==> src/rtl/load_store_unit_if.sv <==
// rtl/load_store_unit_if.sv - memory-side req/ack bus between load_store_unit and the data memory port
interface load_store_unit_if;
    logic        mem_req;
    logic        mem_we;
    logic [31:0] mem_addr;
    logic [3:0]  mem_be;
    logic [31:0] mem_wdata;
    logic        mem_ack;
    logic [31:0] mem_rdata;

    // Driven by the LSU
    modport master (
        output mem_req,
        output mem_we,
        output mem_addr,
        output mem_be,
        output mem_wdata,
        input  mem_ack,
        input  mem_rdata
    );

    // Driven by the memory
    modport slave (
        input  mem_req,
        input  mem_we,
        input  mem_addr,
        input  mem_be,
        input  mem_wdata,
        output mem_ack,
        output mem_rdata
    );
endinterface

==> src/rtl/load_store_unit.sv <==
// rtl/load_store_unit.sv - single-outstanding load/store unit with lane steering; optional bus timeout under LSU_BUS_TIMEOUT_EN
module load_store_unit #(
    parameter int unsigned TIMEOUT_CYCLES = 16
) (
    input  logic        clk,
    input  logic        reset,
    input  logic        req_valid,
    output logic        req_ready,
    input  logic        req_write,
    input  logic [2:0]  req_funct3,
    input  logic [31:0] req_addr,
    input  logic [31:0] req_wdata,
    output logic        rsp_valid,
    output logic        rsp_error,
    output logic [31:0] rsp_rdata,
    load_store_unit_if.master mem
);

    typedef enum logic [1:0] {
        S_IDLE = 2'd0,
        S_BUS  = 2'd1,
        S_RESP = 2'd2
    } state_t;

    state_t      state;
    state_t      state_next;

    logic        r_write;
    logic [2:0]  r_funct3;
    logic [31:0] r_addr;
    logic [31:0] r_wdata;
    logic        r_error;

    logic        accept;
    logic        req_bad;
    logic        in_bus;
    logic        bus_ack;
    logic        tmo_expire;

    logic [3:0]  lane_be;
    logic [31:0] lane_mask;
    logic [31:0] lane_wdata;
    logic [31:0] rd_shift;
    logic [31:0] load_ext;

    assign in_bus  = (state == S_BUS);
    assign bus_ack = in_bus && mem.mem_ack;

`ifdef LSU_BUS_TIMEOUT_EN
    localparam int unsigned CW = $clog2(TIMEOUT_CYCLES + 1);

    logic [CW-1:0] tmo_cnt;

    // Expiry fires on the last allowed BUS cycle; an ack in that same cycle still wins
    assign tmo_expire = in_bus && !mem.mem_ack && (tmo_cnt == CW'(TIMEOUT_CYCLES - 1));

    // Count BUS cycles that pass without an ack; cleared while idle so each access starts fresh
    always_ff @(posedge clk) begin
        if (reset) begin
            tmo_cnt <= '0;
        end else if (state == S_IDLE) begin
            tmo_cnt <= '0;
        end else if (in_bus && !mem.mem_ack) begin
            tmo_cnt <= tmo_cnt + CW'(1);
        end
    end
`else
    logic unused_timeout_cfg;

    assign tmo_expire         = 1'b0;
    assign unused_timeout_cfg = (TIMEOUT_CYCLES >= 32'd1);
`endif

    // Decode the incoming request: misalignment and illegal width encodings
    always_comb begin
        req_bad = 1'b0;
        case (req_funct3[1:0])
            2'b01:   if (req_addr[0]) req_bad = 1'b1;
            2'b10:   if (req_addr[1:0] != 2'b00) req_bad = 1'b1;
            default: req_bad = 1'b0;
        endcase
        if (req_write) begin
            if (req_funct3 >= 3'b011) req_bad = 1'b1;
        end else begin
            if ((req_funct3 == 3'b011) || (req_funct3[2:1] == 2'b11)) req_bad = 1'b1;
        end
    end

    // Byte enables and lane-shifted store data from the registered request
    always_comb begin
        case (r_funct3[1:0])
            2'b01:   lane_be = 4'b0011 << r_addr[1:0];
            2'b10:   lane_be = 4'b1111;
            default: lane_be = 4'b0001 << r_addr[1:0];
        endcase
        lane_mask  = {{8{lane_be[3]}}, {8{lane_be[2]}}, {8{lane_be[1]}}, {8{lane_be[0]}}};
        lane_wdata = (r_wdata << {r_addr[1:0], 3'b000}) & lane_mask;
    end

    // Pull the addressed byte/half down to bit 0 and extend it
    always_comb begin
        rd_shift = mem.mem_rdata >> {r_addr[1:0], 3'b000};
        case (r_funct3)
            3'b000:  load_ext = {{24{rd_shift[7]}}, rd_shift[7:0]};
            3'b001:  load_ext = {{16{rd_shift[15]}}, rd_shift[15:0]};
            3'b100:  load_ext = {24'd0, rd_shift[7:0]};
            3'b101:  load_ext = {16'd0, rd_shift[15:0]};
            default: load_ext = rd_shift;
        endcase
    end

    // Bus outputs are forced low outside BUS so idle/reset values are clean
    assign mem.mem_req   = in_bus;
    assign mem.mem_we    = in_bus && r_write;
    assign mem.mem_addr  = in_bus ? {r_addr[31:2], 2'b00} : 32'd0;
    assign mem.mem_be    = in_bus ? lane_be : 4'd0;
    assign mem.mem_wdata = in_bus ? lane_wdata : 32'd0;

    // State register
    always_ff @(posedge clk) begin
        if (reset) begin
            state <= S_IDLE;
        end else begin
            state <= state_next;
        end
    end

    // Next-state logic and handshake outputs
    always_comb begin
        state_next = state;
        req_ready  = 1'b0;
        rsp_valid  = 1'b0;
        rsp_error  = 1'b0;
        accept     = 1'b0;
        case (state)
            S_IDLE: begin
                req_ready = 1'b1;
                if (req_valid) begin
                    accept     = 1'b1;
                    state_next = req_bad ? S_RESP : S_BUS;
                end
            end
            S_BUS: begin
                if (mem.mem_ack || tmo_expire) begin
                    state_next = S_RESP;
                end
            end
            S_RESP: begin
                rsp_valid  = 1'b1;
                rsp_error  = r_error;
                state_next = S_IDLE;
            end
            default: begin
                state_next = S_IDLE;
            end
        endcase
    end

    // Capture the request on accept; update load data only on a completed load
    always_ff @(posedge clk) begin
        if (reset) begin
            r_write   <= 1'b0;
            r_funct3  <= 3'd0;
            r_addr    <= 32'd0;
            r_wdata   <= 32'd0;
            r_error   <= 1'b0;
            rsp_rdata <= 32'd0;
        end else begin
            if (accept) begin
                r_write  <= req_write;
                r_funct3 <= req_funct3;
                r_addr   <= req_addr;
                r_wdata  <= req_wdata;
                r_error  <= req_bad;
            end
            if (bus_ack && !r_write) begin
                rsp_rdata <= load_ext;
            end
            if (tmo_expire) begin
                r_error <= 1'b1;
            end
        end
    end

endmodule

==> src/flat_wrapper.sv <==
// flat-port wrapper written by rule: the top's interface ports become plain ports
module load_store_unit_flat 
#(
    parameter int unsigned TIMEOUT_CYCLES = 16
)
  (clk, reset, req_valid, req_ready, req_write, req_funct3, req_addr, req_wdata, rsp_valid, rsp_error, rsp_rdata, mem_mem_req, mem_mem_we, mem_mem_addr, mem_mem_be, mem_mem_wdata, mem_mem_ack, mem_mem_rdata);
  load_store_unit_if mem_i ();
  input  logic clk;
  input  logic reset;
  input  logic req_valid;
  output logic req_ready;
  input  logic req_write;
  input  logic [2:0] req_funct3;
  input  logic [31:0] req_addr;
  input  logic [31:0] req_wdata;
  output logic rsp_valid;
  output logic rsp_error;
  output logic [31:0] rsp_rdata;
  output wire logic [$bits(mem_i.mem_req)-1:0] mem_mem_req;
  output wire logic [$bits(mem_i.mem_we)-1:0] mem_mem_we;
  output wire logic [$bits(mem_i.mem_addr)-1:0] mem_mem_addr;
  output wire logic [$bits(mem_i.mem_be)-1:0] mem_mem_be;
  output wire logic [$bits(mem_i.mem_wdata)-1:0] mem_mem_wdata;
  input wire logic [$bits(mem_i.mem_ack)-1:0] mem_mem_ack;
  input wire logic [$bits(mem_i.mem_rdata)-1:0] mem_mem_rdata;
  assign mem_mem_req = mem_i.mem_req;
  assign mem_mem_we = mem_i.mem_we;
  assign mem_mem_addr = mem_i.mem_addr;
  assign mem_mem_be = mem_i.mem_be;
  assign mem_mem_wdata = mem_i.mem_wdata;
  assign mem_i.mem_ack = mem_mem_ack;
  assign mem_i.mem_rdata = mem_mem_rdata;
  load_store_unit #(.TIMEOUT_CYCLES(TIMEOUT_CYCLES)) u_core (.clk(clk), .reset(reset), .req_valid(req_valid), .req_ready(req_ready), .req_write(req_write), .req_funct3(req_funct3), .req_addr(req_addr), .req_wdata(req_wdata), .rsp_valid(rsp_valid), .rsp_error(rsp_error), .rsp_rdata(rsp_rdata), .mem(mem_i));
endmodule
==> config.mk <==
export PLATFORM = ihp-sg13g2
export DESIGN_NAME = load_store_unit_flat
export DESIGN_NICKNAME = d
export VERILOG_FILES = /design/src/rtl/load_store_unit_if.sv /design/src/rtl/load_store_unit.sv /design/src/flat_wrapper.sv
export SDC_FILE = /design/constraint.sdc
export NUM_CORES = 1
export LEC_CHECK = 0
export ABC_CLOCK_PERIOD_IN_PS = 2000
export BUFFER_PORTS_ARGS = -buffer_cell sg13g2_buf_2
export CORE_ASPECT_RATIO = 1.75
export CORE_MARGIN = 25
export CORE_UTILIZATION = 32
export CTS_BUF_LIST = sg13g2_buf_4 sg13g2_buf_8
export CTS_CLUSTER_DIAMETER = 40
export DETAILED_ROUTE_END_ITERATION = 12
export PLACE_DENSITY = 0.63
export SYNTH_ARGS = -nofsm -noshare
export SYNTH_HDL_FRONTEND = slang
export SYNTH_SLANG_ARGS = --single-unit
==> constraint.sdc <==
create_clock -name clk -period 2 [get_ports clk]
set_clock_uncertainty 0.15 [all_clocks]
set_input_delay 0.1 -clock clk [delete_from_list [all_inputs] [get_ports clk]]
set_output_delay 0.1 -clock clk [all_outputs]
set_load 0.01 [all_outputs]
==> flow_summary.ini, run 1 <==
[outcome]
status = finished, violations left
violations = max-fanout violations

[layout]
design_area_sq_um = 14900
drive_gt1_frac = 0.205
layout_commonest_cell = buf_2
num-nets-final = 1241
diodes = 0
multi_input_area_sq_um = 4750
fill_cells = 2049
fin_cells = 1144
syn_to_final_growth_pct = 39.2
postLayoutCoreUtil = 0.454
seq_area_sq_um = 5050
final_cell_mix = buf_2, nand2_1, a21oi_1, dfrbpq_1, tiehi

[synth]
avgSynthCellArea_sq_um = 15.0
yosysSeqAreaShare = 0.471
synth-seq-cells = 103
ys_types = 31
synthFlopType = dfrbpq_1
yosysWarnings = 1
syn_inst = 715
netlist_area_sq_um = 10700

[global_routing]
gr-total-overflow = 0
grt_start_max_net_pins = 17
grt_pass1_wl_mm = 44.7
grtUsageTotal = 0.0731
antenna_found_initial = 0
grt_pass1_vias = 6140

[worst_setup_path]
cp-end-kind = output pin
critPathBufInv = 6
slowest_stage = dfrbpq_1
cp_common_cell = buf_1
path_depth = 8
cp-start-kind = register
r2r_slack_ps = 430
r2r_end = u_core.rsp_rdata[4]
crit_end = mem_mem_addr[5]
critPathArrivalTime_ps = 1550
r2r_start = u_core.state[1]
crit_start = u_core.state[1]
cp_slowest_stage_delay_ps = 210
cp_max_fo = 8
cp.required_ps = 1750
critPathTopFamily = buffers and inverters
path_class = reg2out
cp_cell_sequence = nand2b_2, inv_8, buf_1, buf_1, buf_1, buf_1, and2_1, buf_2
r2r_cells = 7

[timing]
worst_slew_pin_slew_ps = 418
max_freq_ghz = 0.555
fin_tns_setup_ps = 0
final.period_utilization = 0.901
setup_viol = 0
drv_fanout = 1
slew_headroom = 0.833
setup_ws_ps = 198
finalHoldViolCount = 0
report.final.slew_viol_count = 0
rsz0062_at_grt = no
period_needed_ps = 1800

[placed_design]
place_hpwl_mm = 25.0
dp.cells = 1044
gp_congestion = 0.544
preCtsSetupSlack_ps = 416
place_area_sq_um = 13200
portBuffers = 206

[floorplanning]
fp.dieArea_sq_um = 55000
core_area_sq_um = 32800
ios = 209
taps = 0
start_util = 0.326
die_x_um = 188
die_h_um = 292
row_count = 63

[min_path]
min-delay-path-class = in2reg
whs_path_depth = 4

[pwr]
p_leak_nw = 1190
ir_worst_vdd_mv = 5.91
power_density_nw_per_um2 = 321

[routing]
wl_per_cell_um = 26.7
routed_wl_mm = 30.5
drt_iter0_markers = 394
vias = 6089
drcViolationCount = 0
antenna_left = 0
vias_per_cell = 5.32
drtPass1Iterations = 5

[clock_tree]
root_buffer = buf_8
tritoncts = done
post-cts-setup-buffer-count = 0
cts_buffers = 17
h-tree-depth = 4
hold_buffers = 74
clock_sinks = 103
cts_resized = 0
clk_path_buf_depth = 2
clock_latency_ps = 230
clkTransAtPathRegs_ps = 40

[run]
drv_cap = 0
## sequential cells by signal (all words and copies together), names as in the netlist
name and count:
u_core.r_write 1, u_core.r_wdata 32, u_core.r_funct3 3, u_core.r_error 1, u_core.r_addr 32, u_core.rsp_rdata 32, u_core.state 2
## final cells by class
class	count	area share
clock buffers	17	0.0269
repair buffers	365	0.249
flip-flops and latches	103	0.339
tie cells	105	0.0512
clock inverters	9	0.00329
inverters	31	0.0122
multi-input cells	514	0.319
## worst reg2reg max path, stage delays in order (launching register included)
cell      delay [ps]
dfrbpq_1         210
nand2b_2         210
inv_8             50
nand3b_1         290
buf_1            210
buf_1            170
nand2_1           70
a21oi_1           70
## cells by family (layout without fill, tap and decap cells)
| logic type | count (synthesis) | after routing | share of synthesized area |
|---|---|---|---|
| muxes | 26 | 26 | 0.0441 |
| and+or+nand+nor | 331 | 331 | 0.249 |
| DFF | 103 | 103 | 0.471 |
| buffers and inverters | 96 | 422 | 0.0836 |
| xor gates and xnor gates | 1 | 1 | 0.00136 |
| AOI/OAI and AO/OA | 156 | 156 | 0.149 |
| other | 2 | 105 | 0.00136 |
## stage by stage
| stage | total power (W) | hold WS [ps] |
|---|---|---|
| after floorplan | 0.00334 | 55.8 |
| after global placement | 0.00352 | 122 |
| after detailed placement | 0.00352 | 126 |
| after CTS | 0.00482 | 4.03 |
| after global routing | 0.00497 | 2.27 |
| final | 0.00478 | 26.7 |
## Yosys cell counts, types with 2 or more instances
cell type | n | area [sq um]
inv_1 | 30 | 163
nor2b_1 | 4 | 36.3
or2_1 | 15 | 136
buf_2 | 21 | 191
nor3_2 | 2 | 32.7
nor3_1 | 10 | 90.7
nand3b_1 | 2 | 25.4
a21o_1 | 2 | 25.4
nor2b_2 | 2 | 25.4
a21oi_1 | 105 | 953
dfrbpq_1 | 103 | 5050
o21ai_1 | 6 | 54.4
buf_4 | 10 | 145
nand2b_1 | 21 | 191
a221oi_1 | 25 | 363
a22oi_1 | 17 | 184
and2_1 | 50 | 454
mux2_1 | 26 | 472
nand2_1 | 163 | 1180
nand3_1 | 16 | 145
nor2_1 | 43 | 312
buf_8 | 8 | 189
buf_1 | 26 | 189
## worst min-delay path by stage
stage | startpoint | end | slack [ps]
after floorplan | req_addr[0] | u_core.r_addr[0] | 60
after global placement | req_addr[30] | u_core.r_addr[30] | 120
after detailed placement | req_addr[25] | u_core.r_addr[25] | 130
after CTS | mem_mem_rdata[30] | u_core.rsp_rdata[30] | 4
after global routing | mem_mem_rdata[30] | u_core.rsp_rdata[30] | 2
final | req_valid | u_core.state[1] | 30
## where the power goes
part           internal, W  switching, W  total (W)
clock             0.000635      0.000552    0.00119
sequential         0.00292     0.0000473    0.00297
combinational     0.000300      0.000321   0.000621
total              0.00386      0.000921    0.00478
## routing by layer
metal,vias to the layer above,track usage,wire length (um)
Metal2,2708,0.190,16100
Metal5,-,0,45
Metal4,10,0,1210
Metal3,176,0.111,13100
Metal1,3195,-,-
Power figures use the tool's default switching activity.
==> inputs of run 2 (changes only) <==
- BUFFER_PORTS_ARGS: -buffer_cell sg13g2_buf_2 -> -buffer_cell sg13g2_buf_4
- CTS_BUF_LIST: sg13g2_buf_4 sg13g2_buf_8 -> default
==> flow_summary.ini, run 2 (same netlist as run 1, synthesis figures left out) <==
[pwr]
design_power_total_w = 0.00554
ir_worst_vdd_mv = 15.0
p_leak_nw = 1140
power_density_nw_per_um2 = 333

[min_path]
min-delay-path-class = in2reg
whs_path_depth = 5

[timing]
worst_slew_pin_slew_ps = 392
fin_tns_setup_ps = 0
final.period_utilization = 0.925
finalHoldViolCount = 0
max_freq_ghz = 0.540
rsz0062_at_grt = no
slew_headroom = 0.844
drv_fanout = 1
report.final.slew_viol_count = 0
setup_viol = 0
period_needed_ps = 1850

[global_routing]
gr-total-overflow = 0
grtUsageTotal = 0.0754
grt_pass1_vias = 6274
grt_pass1_wl_mm = 46.2
antenna_found_initial = 0
grt_start_max_net_pins = 17

[floorplanning]
die_h_um = 292
die_x_um = 188
ios = 209
core_area_sq_um = 32800
row_count = 63
taps = 0
fp.dieArea_sq_um = 55000
start_util = 0.326

[placed_design]
place_area_sq_um = 14300
gp_congestion = 0.557
place_hpwl_mm = 25.1
portBuffers = 206
dp.cells = 1038

[worst_setup_path]
cp-start-kind = register
critPathArrivalTime_ps = 1880
path_class = reg2reg
r2r_cells = 8
cp.required_ps = 2030
cp-end-kind = register
cp_max_fo = 8

[layout]
fill_cells = 1892
fin_cells = 1157
num-nets-final = 1254
diodes = 0
design_area_sq_um = 16600
drive_gt1_frac = 0.206
largestRegisters = u_core.r_addr: 32 flops, u_core.r_wdata: 32 flops, u_core.rsp_rdata: 32 flops
postLayoutCoreUtil = 0.507
syn_to_final_growth_pct = 55.4
final_cell_mix = buf_4, nand2_1, a21oi_1, dfrbpq_1, tiehi
layout_commonest_cell = buf_4

[clock_tree]
hold_buffers = 93
clk_path_buf_depth = 2
clock_sinks = 103
cts_resized = 0
tritoncts = done
h-tree-depth = 4
cts_buffers = 17
post-cts-setup-buffer-count = 0
clkTransAtPathRegs_ps = 30
root_buffer = buf_8
clock_latency_ps = 300

[outcome]
violations = max-fanout violations
status = finished, violations left

[routing]
drcViolationCount = 0
antenna_left = 0
drtPass1Iterations = 4
wl_per_cell_um = 26.7
routed_wl_mm = 30.9
vias = 6108
drt_iter0_markers = 341
vias_per_cell = 5.28

[run]
drv_cap = 0
[run 2: changes by cell type in the layout (fill, tap and decap cells not counted), sizes merged]
cell	before	now
dlygate4sd3	74	93
buf	308	302
[run 2: per-layer routing]
metal   vias to the layer above  track usage  wire (um)
Metal1                     3224            -          -
Metal2                     2765        0.202      17100
Metal3                      119        0.109      13100
Metal4                        0     0.000725        801
Metal5                        -            0          0
[run 2: critical path, stage by stage (launching register included)]
cell and delay (ps):
dfrbpq_1 240, buf_1 220, buf_1 210, buf_1 180
nand2b_1 110, nand3_1 90, dlygate4sd3_1 410, nand3_1 60
a21oi_1 60
[run 2: final timing paths]
| kind | startpoint | endpoint | slack, ps |
|---|---|---|---|
| worst max-delay path | u_core.r_addr[1] | u_core.rsp_rdata[1] | 150 |
| worst max register to register | u_core.r_addr[1] | u_core.rsp_rdata[1] | 150 |
| worst min register to register | u_core.r_addr[30] | u_core.r_addr[30] | 150 |
| worst min-delay path | mem_mem_rdata[4] | u_core.rsp_rdata[4] | 30 |
[run 2: stage by stage]
stage	setup WS (ps)	hold slack, ps
CTS	131	7.18
global placement	466	121
floorplan	831	55.8
global route	15.5	35.7
finish	149	27.7
detailed placement	384	119
[run 2: where the power goes]
group | internal (W) | switching, W
sequential | 0.00292 | 0.0000476
combinational | 0.000378 | 0.000331
clock | 0.00121 | 0.000642
total | 0.00451 | 0.00102
[run 2: final cells by class]
type	count	area, sq um	area share
Clock buffer	17	749	0.0451
Clock inverter	9	49.0	0.00295
Inverter	31	181	0.0109
Multi-Input combinational cell	514	4750	0.286
Sequential cell	103	5050	0.303
Tie cell	105	762	0.0458
Timing Repair Buffer	378	5090	0.306
